## src/rtl/piso_serializer.sv

```systemverilog
// Parallel-in / serial-out shifter with valid/ready handshakes on both sides.
// Words are loaded whole, then emitted MSB- or LSB-first one bit per transfer.
module piso_serializer #(
   parameter int N  = 8,
   parameter int CW = $clog2(N)
) (
   input  logic         clk,
   input  logic         clear,
   input  logic         load_valid,
   output logic         load_ready,
   input  logic [N-1:0] din,
   input  logic         lsb_first,
   input  logic         sin,
   input  logic         sout_ready,
   output logic         sout,
   output logic         sout_valid,
   output logic         sout_last,
   output logic         busy
);

   typedef enum logic {
      IDLE  = 1'b0,
      SHIFT = 1'b1
   } state_t;

   state_t        state, state_nxt;
   logic [N-1:0]  shreg, shreg_nxt;
   logic [CW-1:0] cnt, cnt_nxt;
   logic          order, order_nxt;

   logic shifting;
   logic on_last;
   logic xfer;
   logic accept;

   always_comb begin
      shifting   = (state == SHIFT);
      on_last    = shifting && (cnt == '0);
      xfer       = shifting && sout_ready;
      // A new word may land on the same edge that retires the final bit.
      load_ready = !clear && (!shifting || (on_last && sout_ready));
      accept     = load_valid && load_ready;

      sout_valid = shifting;
      busy       = shifting;
      sout_last  = on_last;
      sout       = shifting ? (order ? shreg[0] : shreg[N-1]) : 1'b0;
   end

   always_comb begin
      // NOTE: every next-state signal gets a hold default first so no path leaves it unassigned (no latch).
      state_nxt = state;
      shreg_nxt = shreg;
      cnt_nxt   = cnt;
      order_nxt = order;

      if (accept) begin
         state_nxt = SHIFT;
         shreg_nxt = din;
         cnt_nxt   = CW'(N - 1);
         order_nxt = lsb_first;
      end else if (xfer) begin
         shreg_nxt = order ? {sin, shreg[N-1:1]} : {shreg[N-2:0], sin};
         cnt_nxt   = cnt - CW'(1);
         if (on_last) begin
            state_nxt = IDLE;
         end
      end
   end

   always_ff @(posedge clk) begin
      // NOTE: state registers use non-blocking assignments so all flops update together at the edge.
      if (clear) begin
         state <= IDLE;
         shreg <= '0;
         cnt   <= '0;
         order <= 1'b0;
      end else begin
         state <= state_nxt;
         shreg <= shreg_nxt;
         cnt   <= cnt_nxt;
         order <= order_nxt;
      end
   end

endmodule

```

## config.mk

```make
export PLATFORM = ihp-sg13g2
export DESIGN_NAME = piso_serializer
export DESIGN_NICKNAME = d
export VERILOG_FILES = /design/src/rtl/piso_serializer.sv
export SDC_FILE = /design/constraint.sdc
export NUM_CORES = 1
export LEC_CHECK = 0
export BUFFER_PORTS_ARGS = -buffer_cell sg13g2_buf_2
export CORE_AREA = 20 20 83 86
export CTS_BUF_LIST = sg13g2_buf_4
export DETAILED_ROUTE_END_ITERATION = 8
export DIE_AREA = 0 0 103 106
export GPL_TIMING_DRIVEN = 0
export REMOVE_ABC_BUFFERS = 1
export SYNTH_ARGS = -nofsm -noshare
export SYNTH_HDL_FRONTEND = slang
export SYNTH_SLANG_ARGS = --single-unit
```

## constraint.sdc

```tcl
create_clock -name clk -period 0.9 [get_ports clk]
set_input_delay 0.27 -clock clk [delete_from_list [all_inputs] [get_ports clk]]
set_output_delay 0.27 -clock clk [all_outputs]
set_load 0.02 [all_outputs]
```

## ihp-sg13g2_excerpts/config.mk

```make
# Excerpt of ihp-sg13g2/config.mk
# A value set with ?= is a default, which the design's own settings replace.
export DONT_USE_CELLS += \
sg13g2_lgcp_1 \
sg13g2_sighold \
sg13g2_slgcp_1 \
sg13g2_dfrbp_2
export IO_PLACER_V ?= Metal2
export IO_PLACER_H ?= Metal3
export MIN_ROUTING_LAYER    ?= Metal2
export MAX_ROUTING_LAYER    ?= Metal5
```

## ihp-sg13g2_excerpts/tech.lef

```lef
# Excerpt of ihp-sg13g2/lef/sg13g2_tech.lef
LAYER Metal2
  TYPE ROUTING ;
  DIRECTION VERTICAL ;
  PITCH 0.48 ;
  WIDTH 0.20 ;
END Metal2
LAYER Metal3
  TYPE ROUTING ;
  DIRECTION HORIZONTAL ;
  PITCH 0.42 ;
  WIDTH 0.20 ;
END Metal3
LAYER Metal4
  TYPE ROUTING ;
  DIRECTION VERTICAL ;
  PITCH 0.48 ;
  WIDTH 0.20 ;
END Metal4
LAYER Metal5
  TYPE ROUTING ;
  DIRECTION HORIZONTAL ;
  PITCH 0.42 ;
  WIDTH 0.20 ;
END Metal5
# Excerpt of ihp-sg13g2/lef/sg13g2_stdcell.lef
SITE CoreSite
  CLASS CORE ;
  SIZE 0.48 BY 3.78 ;
END CoreSite
```

## ihp-sg13g2_excerpts/setRC.tcl

```tcl
# Excerpt of ihp-sg13g2/setRC.tcl
# Resistance in kohm and capacitance in pF, per um of wire. Final timing uses extracted values instead.
set_layer_rc -layer Metal2 -resistance 2.53519E-03 -capacitance 1.69121E-04
set_layer_rc -layer Metal3 -resistance 1.54329E-03 -capacitance 1.82832E-04
set_layer_rc -layer Metal4 -resistance 6.31424E-04 -capacitance 1.66454E-04
set_layer_rc -layer Metal5 -resistance 6.84051E-04 -capacitance 8.57431E-05
set_wire_rc -signal -resistance 2.07259E-03 -capacitance 1.73072E-04
set_wire_rc -clock -resistance 2.48603E-03 -capacitance 1.44812E-04
```

## ihp-sg13g2_excerpts/cells.lib

```liberty
/* Excerpt of the cell library that the flow read, with its values unchanged. It holds, for a
   selection of cell families, the type with the most instances after synthesis of run 1. Some cells
   of the worst setup path after layout of run 1 are included. Some of that path's arcs have their
   delay table, in full. Where several tables fit an arc's edges, the slowest sets its delay; tables
   that set no delay on this path are left out. The other tables are samples, cut to their first
   index points. Everything else is left out. */
/* ihp-sg13g2/lib/sg13g2_stdcell_typ_1p20V_25C.lib */
library (sg13g2_stdcell_typ_1p20V_25C) {
  delay_model : table_lookup;
  capacitive_load_unit (1,pf);
  leakage_power_unit : "1pW";
  time_unit : "1ns";
  voltage_unit : "1V";
  nom_temperature : 25;
  nom_voltage : 1.2;
  operating_conditions (sg13g2_stdcell_typ_1p20V_25C) {
    process : 1;
    temperature : 25;
    voltage : 1.2;
  }
  lu_table_template (TIMING_DELAY_7x7ds1) {
    variable_1 : input_net_transition;
    variable_2 : total_output_net_capacitance;
  }
  power_lut_template (passive_POWER_7x1ds1) {
    variable_1 : input_transition_time;
  }
  cell (sg13g2_a21o_2) {
    area : 14.5152;
    pin (X) {
      direction : "output";
      function : "((A1*A2)+B1)";
      timing () {
        related_pin : "A1";
        timing_sense : positive_unate;
        timing_type : combinational;
        when : "!B1";
        cell_rise (TIMING_DELAY_7x7ds1) {
          index_1 ("0.0186, 0.0966, 0.174, 0.3294, 0.6408, 1.263, 2.5074");
          index_2 ("0.001, 0.0468, 0.078, 0.1296, 0.216, 0.36, 0.6");
          values ( \
            "0.086373, 0.163742, 0.207895, 0.279991, 0.399906, 0.599456, 0.931695", \
            "0.124011, 0.201969, 0.246074, 0.318142, 0.438135, 0.637688, 0.96962", \
            "0.15128, 0.230672, 0.274911, 0.34687, 0.466813, 0.66628, 0.998691", \
            "0.191153, 0.274413, 0.318119, 0.390122, 0.510228, 0.709647, 1.04166", \
            "0.247527, 0.33768, 0.38157, 0.453184, 0.572455, 0.771803, 1.10415", \
            "0.322095, 0.427355, 0.471834, 0.543066, 0.661194, 0.859911, 1.19127", \
            "0.417201, 0.544428, 0.592825, 0.664228, 0.783333, 0.980771, 1.31165" \
          );
        }
      }
    }
    pin (A1) {
      direction : "input";
      capacitance : 0.00289873;
    }
    pin (A2) {
      direction : "input";
      capacitance : 0.00289238;
    }
    pin (B1) {
      direction : "input";
      capacitance : 0.00274853;
    }
  }
  cell (sg13g2_a21oi_1) {
    area : 9.072;
    cell_leakage_power : 114.477;
    pin (Y) {
      direction : "output";
      function : "!((A1*A2)+B1)";
    }
    pin (A1) {
      direction : "input";
      capacitance : 0.00301392;
    }
    pin (A2) {
      direction : "input";
      capacitance : 0.00304949;
    }
    pin (B1) {
      direction : "input";
      capacitance : 0.00287829;
    }
  }
  cell (sg13g2_buf_8) {
    area : 23.5872;
    cell_leakage_power : 692.69;
    pin (X) {
      direction : "output";
      function : "A";
    }
    pin (A) {
      direction : "input";
      capacitance : 0.00856578;
    }
  }
  cell (sg13g2_dfrbpq_1) {
    area : 48.9888;
    cell_leakage_power : 510.516;
    pin (Q) {
      direction : "output";
      function : "IQ";
    }
    pin (CLK) {
      direction : "input";
      capacitance : 0.00276968;
      internal_power () {
        rise_power (passive_POWER_7x1ds1) {
          index_1 ("0.0186, 0.0966");
          values ( \
            "0.0110468, 0.0106605" \
          );
        }
      }
    }
    pin (D) {
      direction : "input";
      capacitance : 0.00141962;
    }
    pin (RESET_B) {
      direction : "input";
      capacitance : 0.00508666;
    }
    ff (IQ,IQN) {
      clear : "RESET_B'";
      clocked_on : "CLK";
      next_state : "D";
    }
  }
  cell (sg13g2_nor2b_1) {
    area : 9.072;
    cell_leakage_power : 130.258;
    pin (Y) {
      direction : "output";
      function : "!(A+!B_N)";
    }
    pin (A) {
      direction : "input";
      capacitance : 0.00292348;
    }
    pin (B_N) {
      direction : "input";
      capacitance : 0.00226593;
    }
  }
  cell (sg13g2_nor3_2) {
    area : 16.3296;
    pin (Y) {
      direction : "output";
      function : "!(A+B+C)";
      timing () {
        related_pin : "A";
        timing_sense : negative_unate;
        timing_type : combinational;
        cell_rise (TIMING_DELAY_7x7ds1) {
          index_1 ("0.0186, 0.0966, 0.174, 0.3294, 0.6408, 1.263, 2.5074");
          index_2 ("0.001, 0.0468, 0.078, 0.1296, 0.216, 0.36, 0.6");
          values ( \
            "0.0698204, 0.274513, 0.411829, 0.638429, 1.01783, 1.65016, 2.70379", \
            "0.0948904, 0.301871, 0.439684, 0.66699, 1.04692, 1.67923, 2.73304", \
            "0.109775, 0.323608, 0.461461, 0.688967, 1.06903, 1.70201, 2.75691", \
            "0.128533, 0.362803, 0.502901, 0.731004, 1.11134, 1.74478, 2.79978", \
            "0.149125, 0.428172, 0.57874, 0.814054, 1.19694, 1.83053, 2.88534", \
            "0.168562, 0.527175, 0.698296, 0.957682, 1.35908, 2.00138, 3.05584", \
            "0.199321, 0.666973, 0.881741, 1.18385, 1.63132, 2.31513, 3.39595" \
          );
        }
      }
    }
    pin (A) {
      direction : "input";
      capacitance : 0.00575969;
    }
    pin (B) {
      direction : "input";
      capacitance : 0.0057518;
    }
    pin (C) {
      direction : "input";
      capacitance : 0.00557185;
    }
  }
  cell (sg13g2_o21ai_1) {
    area : 9.072;
    cell_leakage_power : 126.64;
    pin (Y) {
      direction : "output";
      function : "!((A1+A2)*B1)";
    }
    pin (A1) {
      direction : "input";
      capacitance : 0.00337155;
    }
    pin (A2) {
      direction : "input";
      capacitance : 0.0033406;
    }
    pin (B1) {
      direction : "input";
      capacitance : 0.00320963;
    }
  }
}
```

# Word level (Yosys, flattened, before mapping)

Index checks and enable logic that the tools add are counted.
Widths: inputs -> output; s select.

$add $sub $neg: 1
Multiplexer cells: 10
Reductions and logical operators: 12

Operator list:

| kind                | count |
|---|---|
| $mux 8              | 3 |
| $mux 3              | 2 |
| $logic_and 1x1->1   | 5 |
| $mux 1              | 5 |
| $reduce_bool 2->1   | 2 |
| $logic_not 3->1     | 1 |
| $sub 3x1->3 const B | 1 |
| $logic_not 1->1     | 2 |
| $reduce_and 2->1    | 1 |
| $logic_or 1x1->1    | 1 |

Register bits: 13
Output and inout bits: 5

# Longest topological paths before layout

Gate-level depths: netlist of run 1.

Depth in word-level cells: 8
Depth in mapped cells: 6

# Worst setup path before layout of run 1

OpenSTA, ideal clock, no wires.

Kind: reg-to-output
From: register state (netlist: busy)
To: output port load_ready
Data arrival time: 0.669 ns
Required time: 0.630 ns
Setup slack: -0.039 ns
Cell stages (with the launch flop): 5
Path buffers: 1
Cell sequence: dfrbpq_1 -> inv_1 -> a21o_2 -> buf_8 -> and2_1

Longest elaborated chain between the ends: 4

Ends and longest elaborated chain:

| element                | line | text |
|---|---|---|
| start, declared        | 26   | `state_t state, state_nxt;` |
| start signal, assigned | 79   | `state <= state_nxt;` |
| $logic_and 1x1->1      | 38   | `on_last = shifting && (cnt == '0);` |
| $logic_and 1x1->1      | 41   | `load_ready = !clear && (!shifting \|\| (on_last && sout_ready));` |
| $logic_or 1x1->1 (*)   | 41   |  |
| $logic_and 1x1->1 (*)  | 41   |  |
| end, declared          | 10   | `output logic load_ready,` |

Every way passes the cells marked *; elsewhere a longest branch is shown, timed or not.

# Final worst setup path of run 1

From: register cnt[1]
To: register shreg[2]

Longest elaborated chain between the ends: 7

Ends and longest elaborated chain:

| element                                     | line | text |
|---|---|---|
| start, declared                             | 28   | `logic [CW-1:0] cnt, cnt_nxt;` |
| start signal, assigned                      | 81   | `cnt <= cnt_nxt;` |
| $logic_not 3->1 (*)                         | 38   |  |
| $logic_and 1x1->1 (*)                       | 38   |  |
| $logic_and 1x1->1 (*)                       | 41   |  |
| $logic_or 1x1->1 (*)                        | 41   |  |
| $logic_and 1x1->1 (*)                       | 41   |  |
| $logic_and 1x1->1 (*)                       | 42   | `accept = load_valid && load_ready;` |
| $mux 8 or $reduce_bool 2->1 (tied branches) | n/a  |  |
| end signal, assigned                        | 80   | `shreg <= shreg_nxt;` |
| end, declared                               | 27   | `logic [N-1:0] shreg, shreg_nxt;` |

Marked as above.
A chain may end at the register's enable or synchronous reset.

# Use of the excerpt's cells after synthesis of run 1

Instances and area:

| cell type        | count | total area (um^2) |
|---|---|---|
| nor2b_1          | 18    | 163.3 |
| dfrbpq_1         | 13    | 636.9 |
| a21oi_1          | 13    | 117.9 |
| o21ai_1          | 8     | 72.6 |
| buf_8            | 4     | 94.3 |
| nor3_2           | 1     | 16.3 |
| a21o_2           | 1     | 14.5 |
| other types (15) | 41    | 459.0 |
| all cells        | 99    | 1,574.9 |

# Cell delays on the worst setup path of the routed design of run 1

With extracted wires. A load is pins plus wire; the timer also models wire resistance, so a delay can differ from the table's value at that load.

Kind: reg-to-reg
Launch clock arrival: 0.1708 ns

Arcs:

| cell type | pins     | transitions  | wire delay to the input (ns) | slew at the input (ns) | fanout | load (pF) | arc delay (ns) | arrival at the output (ns) |
|---|---|---|---|---|---|---|---|---|
| dfrbpq_2  | CLK -> Q | rise -> fall | 0.0000                       | 0.0478                 | 2      | 0.0118    | 0.1955         | 0.3663 |
| nor3_2    | A -> Y   | fall -> rise | 0.0002                       | 0.0315                 | 2      | 0.0066    | 0.0990         | 0.4656 |
| a21o_2    | A1 -> X  | rise -> rise | 0.0000                       | 0.0786                 | 3      | 0.0110    | 0.1323         | 0.5979 |
| buf_2     | A -> X   | rise -> rise | 0.0001                       | 0.0403                 | 1      | 0.0109    | 0.0817         | 0.6796 |
| buf_8     | A -> X   | rise -> rise | 0.0002                       | 0.0338                 | 8      | 0.0387    | 0.0779         | 0.7576 |
| and2_2    | B -> X   | rise -> rise | 0.0006                       | 0.0321                 | 2      | 0.0146    | 0.1154         | 0.8736 |
| buf_8     | A -> X   | rise -> rise | 0.0002                       | 0.0503                 | 8      | 0.0442    | 0.0879         | 0.9617 |
| mux2_1    | S -> X   | rise -> fall | 0.0010                       | 0.0352                 | 1      | 0.0020    | 0.1488         | 1.1115 |

Data arrival time: 1.1115 ns
Required time: 0.9608 ns
Setup slack: -0.1508 ns

==> impl_metrics.env, run 1 <==
export IMPL_finish_utilization_pct=54.0
export IMPL_clockRootBuffer="buf_4"
export IMPL_path_cells="nor3_2 -> a21o_2 -> buf_2 -> buf_8 -> and2_2 -> buf_8 -> mux2_1"
export IMPL_drt_iter0_drc=34
export IMPL_final_nets=162
export IMPL_total_power_mw=1.40
export IMPL_ant_nets=0
export IMPL_drive_gt1_share_pct=26.5
export IMPL_fin_hold_ws_ns=0.266
export IMPL_p_per_area_mw_per_mm2=688
export IMPL_rows=16
export IMPL_synthCells=99
export IMPL_firstDrtPassIters=4
export IMPL_timing_rr_start="cnt[1]$_SDFFE_PP0P_"
export IMPL_synth_compound_area_share_pct=26.0
export IMPL_path_buf_inv=3
export IMPL_synth_area_mux_share_pct=2.30
export IMPL_syn_area_mm2=0.00157
export IMPL_setup_viol=12
export IMPL_yosysWarnings=1
export IMPL_worst_slack_ns=-0.151
export IMPL_critPathArrivalTime_ns=1.11
export IMPL_place_area_mm2=0.00177
export IMPL_drv_cap=0
export IMPL_rsz0062_at_grt="true"
export IMPL_fin_crit_ns=1.05
export IMPL_timing_rr_end="shreg[2]$_SDFFE_PP0P_"
export IMPL_fin_skew_ns=0.00136
export IMPL_avgRoutedWirePerCell_um=20.4
export IMPL_clockBufferDepth=2
export IMPL_synth_xor_area_share_pct=2.76
export IMPL_dr_total_vias=794
export IMPL_yosys_area_share_simple_pct=17.3
export IMPL_ys_types=22
export IMPL_start_kind="flop"
export IMPL_drt_metal2_wl_mm=1.64
export IMPL_htreeDepth=1
export IMPL_cpLargestDelayFamily="buffers and inverters"
export IMPL_grt_usage_pct=3.96
export IMPL_metal3WireLength_mm=1.31
export IMPL_cts_tree="done"
export IMPL_crit_type="flop to flop"
export IMPL_wl_metal4_um=53
export IMPL_max_slew_worst_pin_slew_ns=0.149
export IMPL_fin_area_mm2=0.00204
export IMPL_cts_buffers_inserted=3
export IMPL_relSlewSlack_pct=94.0
export IMPL_hold_viol_final=0
export IMPL_clock_sinks=13
export IMPL_yosysSeqAreaShare_pct=40.4
export IMPL_drc=0
export IMPL_diodes=0
export IMPL_syn_to_final_growth_pct=29.5
export IMPL_final_common_cell="nor2b_1"
export IMPL_grt_overflow=0
export IMPL_fillCellCount=222
export IMPL_cp_depth=7
export IMPL_die_area_mm2=0.0109
export IMPL_crit_path_frequent_cell="buf_8"
export IMPL_p_leak_nw=120
export IMPL_clk_latency_ns=0.17
export IMPL_syn_avg_cell_area_um2=15.9
export IMPL_outcome="finished with violations"
export IMPL_slew_violations=0
export IMPL_drv_fanout=0
export IMPL_clk_pin_slew_ns=0.05
export IMPL_core_area_mm2=0.00377
export IMPL_hold_class="input pin to flop"
export IMPL_viasPerCell=5.40
export IMPL_critPathMaxStageDelay_ns=0.20
export IMPL_start_util_pct=41.7
export IMPL_ff2ff_path_depth=7
export IMPL_top_layer_used="Metal4"
export IMPL_critPathRequiredTime_ns=0.96
export IMPL_crit_path_end="shreg[2]$_SDFFE_PP0P_"
export IMPL_slowest_stage="dfrbpq_2"
export IMPL_grt_pass1_vias=774
export IMPL_crit_fanout=8
export IMPL_r2r_setup_slack_ns=-0.15
export IMPL_synth_comb_area_leader="compound AO/OA/AOI/OAI gates"
export IMPL_ios=19
export IMPL_worstSetupStartpoint="cnt[1]$_SDFFE_PP0P_"
export IMPL_finalCritPeriodShare_pct=117
export IMPL_drt_total_wl_mm=3.00
export IMPL_ir_worst_vdd_uv=7340
export IMPL_grt_pass1_wl_mm=4.73
export IMPL_port_buffers=18
export IMPL_max_freq_ghz=0.952
export IMPL_ys_ff_latch=13
export IMPL_place_hpwl_mm=2.32
export IMPL_place_congestion=0.523
export IMPL_violations="setup timing"
export IMPL_grt_start_max_net_pins=9
export IMPL_die_x_um=103
export IMPL_die_h_um=106
export IMPL_antenna_found_initial=0
export IMPL_final_cell_mix="nor2b_1 (18), buf_2 (17), buf_1 (14)"
export IMPL_end_kind="flop"
export IMPL_tap_cells=0
export IMPL_synth_main_ff_cell="dfrbpq_1"
export IMPL_cts_hold_buf=0
worst register-to-register path: stages (launching register included):
cell	delay, ns
dfrbpq_2	0.20
nor3_2	0.10
a21o_2	0.13
buf_2	0.08
buf_8	0.08
and2_2	0.12
buf_8	0.09
mux2_1	0.15
power by group:
part	internal [mW]	total, mW	switching [mW]
sequential	0.847	0.873	0.0259
clock	0.126	0.251	0.124
combinational	0.154	0.279	0.124
flip-flops by register name, summed over array words and instances (netlist names):
register  cells
busy          1
cnt           3
shreg         8
order         1
routing by layer:
metal / up-vias / global-route usage [%]
Metal5: - / 0
Metal3: 12 / 5.83
Metal2: 338 / 10.8
Metal1: 444 / -
Metal4: 0 / 0
metrics by stage:
| stage | setup WS [ns] | TNS [ns] | std cells |
|---|---|---|---|
| 3_5_place_dp | -0.523 | -4.54 | 132 |
| 6_report | -0.151 | -1.32 | 147 |
| 5_1_grt | -0.216 | -1.91 | 147 |
| 4_1_cts | -0.161 | -1.05 | 142 |
| 2_1_floorplan | -0.0889 | -0.880 | 102 |
| 3_3_place_gp | -0.200 | -1.66 | 120 |
logic make-up (layout without fill, tap and decap cells):
group	Yosys count	in the layout
mux	2	2
xor+xnor	3	3
flops	13	13
simple gates	30	30
compound gates	37	37
buf+inv	13	49
other cells	1	13
worst min path at each step:
stage                             start             endpoint  slack (ns)  cells past startpoint
floorplan                         clear    busy$_SDFFE_PP0P_        0.32                      1
global placement    cnt[2]$_SDFFE_PP0P_  cnt[2]$_SDFFE_PP0P_        0.36                      2
detailed placement    busy$_SDFFE_PP0P_  cnt[2]$_SDFFE_PP0P_        0.39                      1
CTS                               clear  cnt[0]$_SDFFE_PP0P_        0.26                      2
global route                      clear  cnt[0]$_SDFFE_PP0P_        0.27                      2
finish                            clear  cnt[0]$_SDFFE_PP0P_        0.27                      2
cell usage after synthesis (3+ instances only):
library cell,n,area (um2)
a221oi_1,8,116
nand2_1,3,21.8
nor2b_1,18,163
a21oi_1,13,118
inv_1,4,21.8
and2_1,3,27.2
buf_8,4,94.3
o21ai_1,8,72.6
dfrbpq_1,13,637
a21o_1,7,88.9
xnor2_1,3,43.5
repair_timing:
action                                  CTS  global route
resized for setup                        25             3
setup buffers                             9             5
endpoints found under the setup margin   14            12
pin swaps                                 4             2
cell type report:
class | instances | area, um2 | area share [%]
Timing Repair Buffer | 41 | 464 | 22.8
Tie cell | 13 | 94.3 | 4.63
Sequential cell | 13 | 646 | 31.7
Inverter | 4 | 23.6 | 1.16
Multi-Input combinational cell | 72 | 762 | 37.4
Clock inverter | 1 | 5.44 | 0.267
Clock buffer | 3 | 43.5 | 2.14
Power figures use the tool's default switching activity.
==> inputs of run 2 (changes only) <==
--- a/config.mk
+++ b/config.mk
@@ -6,10 +6,10 @@
 export NUM_CORES = 1
 export LEC_CHECK = 0
 export BUFFER_PORTS_ARGS = -buffer_cell sg13g2_buf_2
-export CORE_AREA = 20 20 83 86
+export CORE_AREA = 18 18 81 84
 export CTS_BUF_LIST = sg13g2_buf_4
 export DETAILED_ROUTE_END_ITERATION = 8
-export DIE_AREA = 0 0 103 106
+export DIE_AREA = 0 0 99 102
 export GPL_TIMING_DRIVEN = 0
 export REMOVE_ABC_BUFFERS = 1
 export SYNTH_ARGS = -nofsm -noshare
==> impl_metrics.env, run 2 (synthesized netlist as in run 1, its figures left out) <==
export IMPL_ant_nets=0
export IMPL_drt_total_wl_mm=3.00
export IMPL_place_hpwl_mm=2.17
export IMPL_core_area_mm2=0.00401
export IMPL_firstDrtPassIters=4
export IMPL_place_congestion=0.486
export IMPL_die_x_um=99
export IMPL_drv_cap=0
export IMPL_drive_gt1_share_pct=31.0
export IMPL_max_slew_worst_pin_slew_ns=0.168
export IMPL_clockBufferDepth=2
export IMPL_die_area_mm2=0.0101
export IMPL_grt_overflow=0
export IMPL_drv_fanout=0
export IMPL_slew_violations=0
export IMPL_largest_register="shreg"
export IMPL_clk_pin_slew_ns=0.05
export IMPL_grt_use_metal2_pct=11.9
export IMPL_antenna_found_initial=0
export IMPL_fin_crit_ns=1.07
export IMPL_end_kind="primary output"
export IMPL_grt_start_max_net_pins=9
export IMPL_p_per_area_mw_per_mm2=683
export IMPL_port_buffers=18
export IMPL_final_nets=160
export IMPL_global_route_usage_metal4_pct=0
export IMPL_worst_slack_ns=-0.170
export IMPL_crit_fanout=3
export IMPL_start_util_pct=39.3
export IMPL_fin_hold_ws_ns=0.263
export IMPL_fin_cells=145
export IMPL_syn_to_final_growth_pct=30.8
export IMPL_drc=0
export IMPL_fin_skew_ns=0.000839
export IMPL_ir_worst_vdd_uv=6500
export IMPL_cts_hold_buf=0
export IMPL_outcome="finished with violations"
export IMPL_avgRoutedWirePerCell_um=20.7
export IMPL_largest_register_ff_count=8
export IMPL_critPathArrivalTime_ns=0.80
export IMPL_final_cell_mix="nor2b_1 (18), buf_2 (18), tiehi (13)"
export IMPL_setup_viol=12
export IMPL_cts_tree="done"
export IMPL_grt_pass1_wl_mm=4.86
export IMPL_viasPerCell=5.38
export IMPL_drt_iter0_drc=43
export IMPL_htreeDepth=1
export IMPL_clk_latency_ns=0.17
export IMPL_p_leak_nw=134
export IMPL_finalCritPeriodShare_pct=119
export IMPL_place_inst=132
export IMPL_fillCellCount=241
export IMPL_clockRootBuffer="buf_4"
export IMPL_diodes=0
export IMPL_die_h_um=102
export IMPL_rows=17
export IMPL_hold_class="input pin to flop"
export IMPL_max_freq_ghz=0.934
export IMPL_critPathRequiredTime_ns=0.63
export IMPL_use_metal3_pct=6.28
export IMPL_clock_sinks=13
export IMPL_total_power_mw=1.41
export IMPL_fin_area_mm2=0.00206
export IMPL_rsz0062_at_grt="true"
export IMPL_place_area_mm2=0.00177
export IMPL_hold_viol_final=0
export IMPL_top_usage_layer="Metal2"
export IMPL_grt_usage_pct=4.40
export IMPL_crit_type="flop to primary output"
export IMPL_finish_utilization_pct=51.4
export IMPL_dr_total_vias=780
export IMPL_violations="setup timing"
export IMPL_ios=19
export IMPL_cts_buffers_inserted=3
export IMPL_relSlewSlack_pct=93.3
export IMPL_reg_top3="shreg x8, cnt x3"
export IMPL_tap_cells=0
export IMPL_grt_pass1_vias=791
export IMPL_start_kind="flop"
run 2: cell types whose count changed in the layout (fill, tap and decap cells not counted):
| cell | delta |
|---|---|
| buf_2 | +1 |
| buf_8 | +1 |
| and2_2 | +1 |
| a21oi_1 | -2 |
| nand2_2 | +1 |
| nand2_1 | -1 |
| buf_1 | -4 |
| and2_1 | -1 |
| a21oi_2 | +2 |
run 2: final timing paths:
path	to	cells after the start	slack, ns	startpoint
hold reg to reg	cnt[2]$_SDFFE_PP0P_	2	0.40	busy$_SDFFE_PP0P_
hold / removal	cnt[1]$_SDFFE_PP0P_	2	0.26	clear
setup reg to reg	shreg[2]$_SDFFE_PP0P_	6	-0.13	cnt[0]$_SDFFE_PP0P_
setup / recovery	load_ready	4	-0.17	cnt[0]$_SDFFE_PP0P_
run 2: repair_timing:
item                                    CTS  global route
setup buffers                            13             0
pin swaps                                 9             2
gates resized for setup                  31             4
endpoints found under the setup margin   14            16
run 2: layer usage:
layer / part of all wire (%) / wire, um / vias to the layer above
Metal1: - / - / 433
Metal2: 57 / 1720 / 339
Metal5: 0 / 0 / -
Metal4: 1.1 / 32 / 0
Metal3: 42 / 1250 / 8
run 2: layout make-up:
class | instances | area, um2 | share of cell area, %
sequential | 13 | 646 | 31.4
inverter | 4 | 23.6 | 1.15
tie | 13 | 94.3 | 4.58
timing repair buffer | 39 | 468 | 22.7
clock inverter | 1 | 5.44 | 0.264
clock buffer | 3 | 43.5 | 2.11
multi-input combinational | 72 | 778 | 37.8
run 2: per-stage QoR:
stage	setup WS, ns	setup TNS, ns
2_1_floorplan	-0.0889	-0.880
3_3_place_gp	-0.202	-1.63
3_5_place_dp	-0.521	-4.54
4_1_cts	-0.160	-1.24
5_1_grt	-0.224	-2.00
6_report	-0.170	-1.12
run 2: worst max-delay path, cell delays in order, from the launching register on:
cell and delay (ns):
dfrbpq_2 0.19, nor3_2 0.11, a21o_2 0.14, and2_1 0.10, buf_8 0.08
run 2: report_power, final:
group / internal, mW / switching [mW]
clock network: 0.126 / 0.120
registers: 0.847 / 0.0225
logic: 0.160 / 0.130
==> inputs of run 3 (changes only) <==
--- a/config.mk
+++ b/config.mk
@@ -5,11 +5,12 @@
 export SDC_FILE = /design/constraint.sdc
 export NUM_CORES = 1
 export LEC_CHECK = 0
-export BUFFER_PORTS_ARGS = -buffer_cell sg13g2_buf_2
+export CAP_MARGIN = 5
 export CORE_AREA = 18 18 81 84
 export CTS_BUF_LIST = sg13g2_buf_4
 export DETAILED_ROUTE_END_ITERATION = 8
 export DIE_AREA = 0 0 99 102
+export DONT_BUFFER_PORTS = 1
 export GPL_TIMING_DRIVEN = 0
 export REMOVE_ABC_BUFFERS = 1
 export SYNTH_ARGS = -nofsm -noshare
==> impl_metrics.env, run 3 (synthesized netlist as in run 1, its figures left out) <==
export IMPL_outcome="finished with violations"
export IMPL_violations="setup timing"
export IMPL_hold_viol_final=0
export IMPL_cts_buffers_inserted=3
export IMPL_dr_total_vias=698
export IMPL_viasPerCell=5.67
export IMPL_grt_usage_pct=4.23
export IMPL_drv_fanout=0
export IMPL_rsz0062_at_grt="true"
export IMPL_grt_pass1_vias=694
export IMPL_finalCritPeriodShare_pct=117
export IMPL_seqPwrFrac_pct=65.6
export IMPL_drc=0
export IMPL_p_sw_mw=0.249
export IMPL_largest_register="shreg"
export IMPL_multi_input_comb_area_um2=773
export IMPL_diodes=0
export IMPL_final_common_cell="nor2b_1"
export IMPL_timing_rr_start="cnt[2]$_SDFFE_PP0P_"
export IMPL_p_int_mw=1.09
export IMPL_grt_pass1_wl_mm=4.56
export IMPL_drt_iter0_drc=74
export IMPL_crit_fanout=8
export IMPL_fillCellCount=260
export IMPL_critPathRequiredTime_ns=0.63
export IMPL_core_area_mm2=0.00401
export IMPL_clock_sinks=13
export IMPL_drive_gt1_share_pct=17.1
export IMPL_final_nets=138
export IMPL_relSlewSlack_pct=93.6
export IMPL_max_freq_ghz=0.953
export IMPL_grt_overflow=0
export IMPL_seqCellArea_um2=642
export IMPL_clockRootBuffer="buf_4"
export IMPL_r2r_setup_slack_ns=-0.14
export IMPL_final_cell_mix="nor2b_1 (18), tiehi (13), a21oi_1 (12)"
export IMPL_cts_tree="done"
export IMPL_end_kind="primary output"
export IMPL_drv_cap=0
export IMPL_grt_start_max_net_pins=16
export IMPL_p_leak_nw=145
export IMPL_die_h_um=102
export IMPL_drt_total_wl_mm=2.83
export IMPL_reg_top3="shreg x8, cnt x3"
export IMPL_ir_worst_vdd_uv=3980
export IMPL_p_sw_share_pct=18.6
export IMPL_syn_to_final_growth_pct=14.1
export IMPL_ant_nets=0
export IMPL_min_to="cnt[1]$_SDFFE_PP0P_"
export IMPL_firstDrtPassIters=4
export IMPL_clk_pin_slew_ns=0.05
export IMPL_crit_type="flop to primary output"
export IMPL_setup_viol=12
export IMPL_p_per_area_mw_per_mm2=744
export IMPL_fin_skew_ns=0.000624
export IMPL_fin_hold_ws_ns=0.144
export IMPL_clk_latency_ns=0.17
export IMPL_timing_rr_end="shreg[2]$_SDFFE_PP0P_"
export IMPL_port_buffers=0
export IMPL_clockBufferDepth=2
export IMPL_htreeDepth=1
export IMPL_avgRoutedWirePerCell_um=23.0
export IMPL_hold_depth=1
export IMPL_fin_area_mm2=0.00180
export IMPL_die_area_mm2=0.0101
export IMPL_antenna_found_initial=0
export IMPL_die_x_um=99
export IMPL_hold_class="input pin to flop"
export IMPL_tap_cells=0
export IMPL_place_area_mm2=0.00158
export IMPL_place_congestion=0.467
export IMPL_worst_slack_ns=-0.149
export IMPL_start_util_pct=39.3
export IMPL_p_clk_share_pct=18.5
export IMPL_max_slew_worst_pin_slew_ns=0.161
export IMPL_ios=19
export IMPL_start_kind="flop"
export IMPL_largest_register_ff_count=8
export IMPL_finish_utilization_pct=44.8
export IMPL_fin_crit_ns=1.05
export IMPL_rows=17
export IMPL_total_power_mw=1.34
export IMPL_slew_violations=0
export IMPL_worstHoldStart="clear"
export IMPL_ff2ff_path_depth=6
export IMPL_critPathArrivalTime_ns=0.78
export IMPL_p_comb_share_pct=15.9
run 3: worst max path at each step:
stage | start | to | slack (ns)
finish | busy$_SDFFE_PP0P_ | load_ready | -0.15
global route | busy$_SDFFE_PP0P_ | load_ready | -0.20
global placement | busy$_SDFFE_PP0P_ | shreg[6]$_SDFFE_PP0P_ | -0.22
detailed placement | busy$_SDFFE_PP0P_ | shreg[2]$_SDFFE_PP0P_ | -0.44
CTS | busy$_SDFFE_PP0P_ | load_ready | -0.16
floorplan | busy$_SDFFE_PP0P_ | shreg[6]$_SDFFE_PP0P_ | -0.09
run 3: power by group through the flow:
| stage | Clock (mW) | Combinational (mW) | Sequential, mW |
|---|---|---|---|
| 2_1_floorplan | 0 | 0.125 | 0.881 |
| 3_3_place_gp | 0 | 0.141 | 0.890 |
| 3_5_place_dp | 0 | 0.164 | 0.886 |
| 4_1_cts | 0.258 | 0.199 | 0.877 |
| 5_1_grt | 0.280 | 0.236 | 0.880 |
| 6_report | 0.248 | 0.212 | 0.876 |
run 3: cell type report:
type | instances | share of cell area (%)
Inverter | 4 | 1.31
Sequential cell | 13 | 35.8
Tie cell | 13 | 5.25
Clock buffer | 3 | 2.42
Multi-Input combinational cell | 72 | 43.0
Clock inverter | 1 | 0.303
Timing Repair Buffer | 17 | 11.9
run 3: worst max-delay path, stage by stage, from the launching register on:
cell      delay [ns]
dfrbpq_2        0.28
inv_2           0.05
a21o_2          0.15
and2_2          0.12
run 3: per-layer routing:
| layer | wire (um) | track usage (%) |
|---|---|---|
| Metal2 | 1590 | 11.6 |
| Metal3 | 1180 | 5.87 |
| Metal5 | 0 | 0 |
| Metal4 | 62 | 0.0940 |
run 3: timing repair:
| action | in CTS | in global routing |
|---|---|---|
| cloned | 0 | 0 |
| setup buffers | 8 | 1 |
| hold endpoints to repair | 0 | 0 |
| resized for setup | 19 | 4 |
| setup endpoints to repair | 15 | 13 |
| pin swaps | 4 | 3 |
| hold buffers | 0 | 0 |
run 3: stage by stage:
step | setup TNS (ns) | worst slack [ns] | instances
after CTS | -1.23 | -0.157 | 122
after floorplan | -0.880 | -0.0889 | 102
final | -1.15 | -0.149 | 123
after detailed placement | -4.05 | -0.440 | 111
after global routing | -1.84 | -0.199 | 123
after global placement | -2.18 | -0.219 | 102
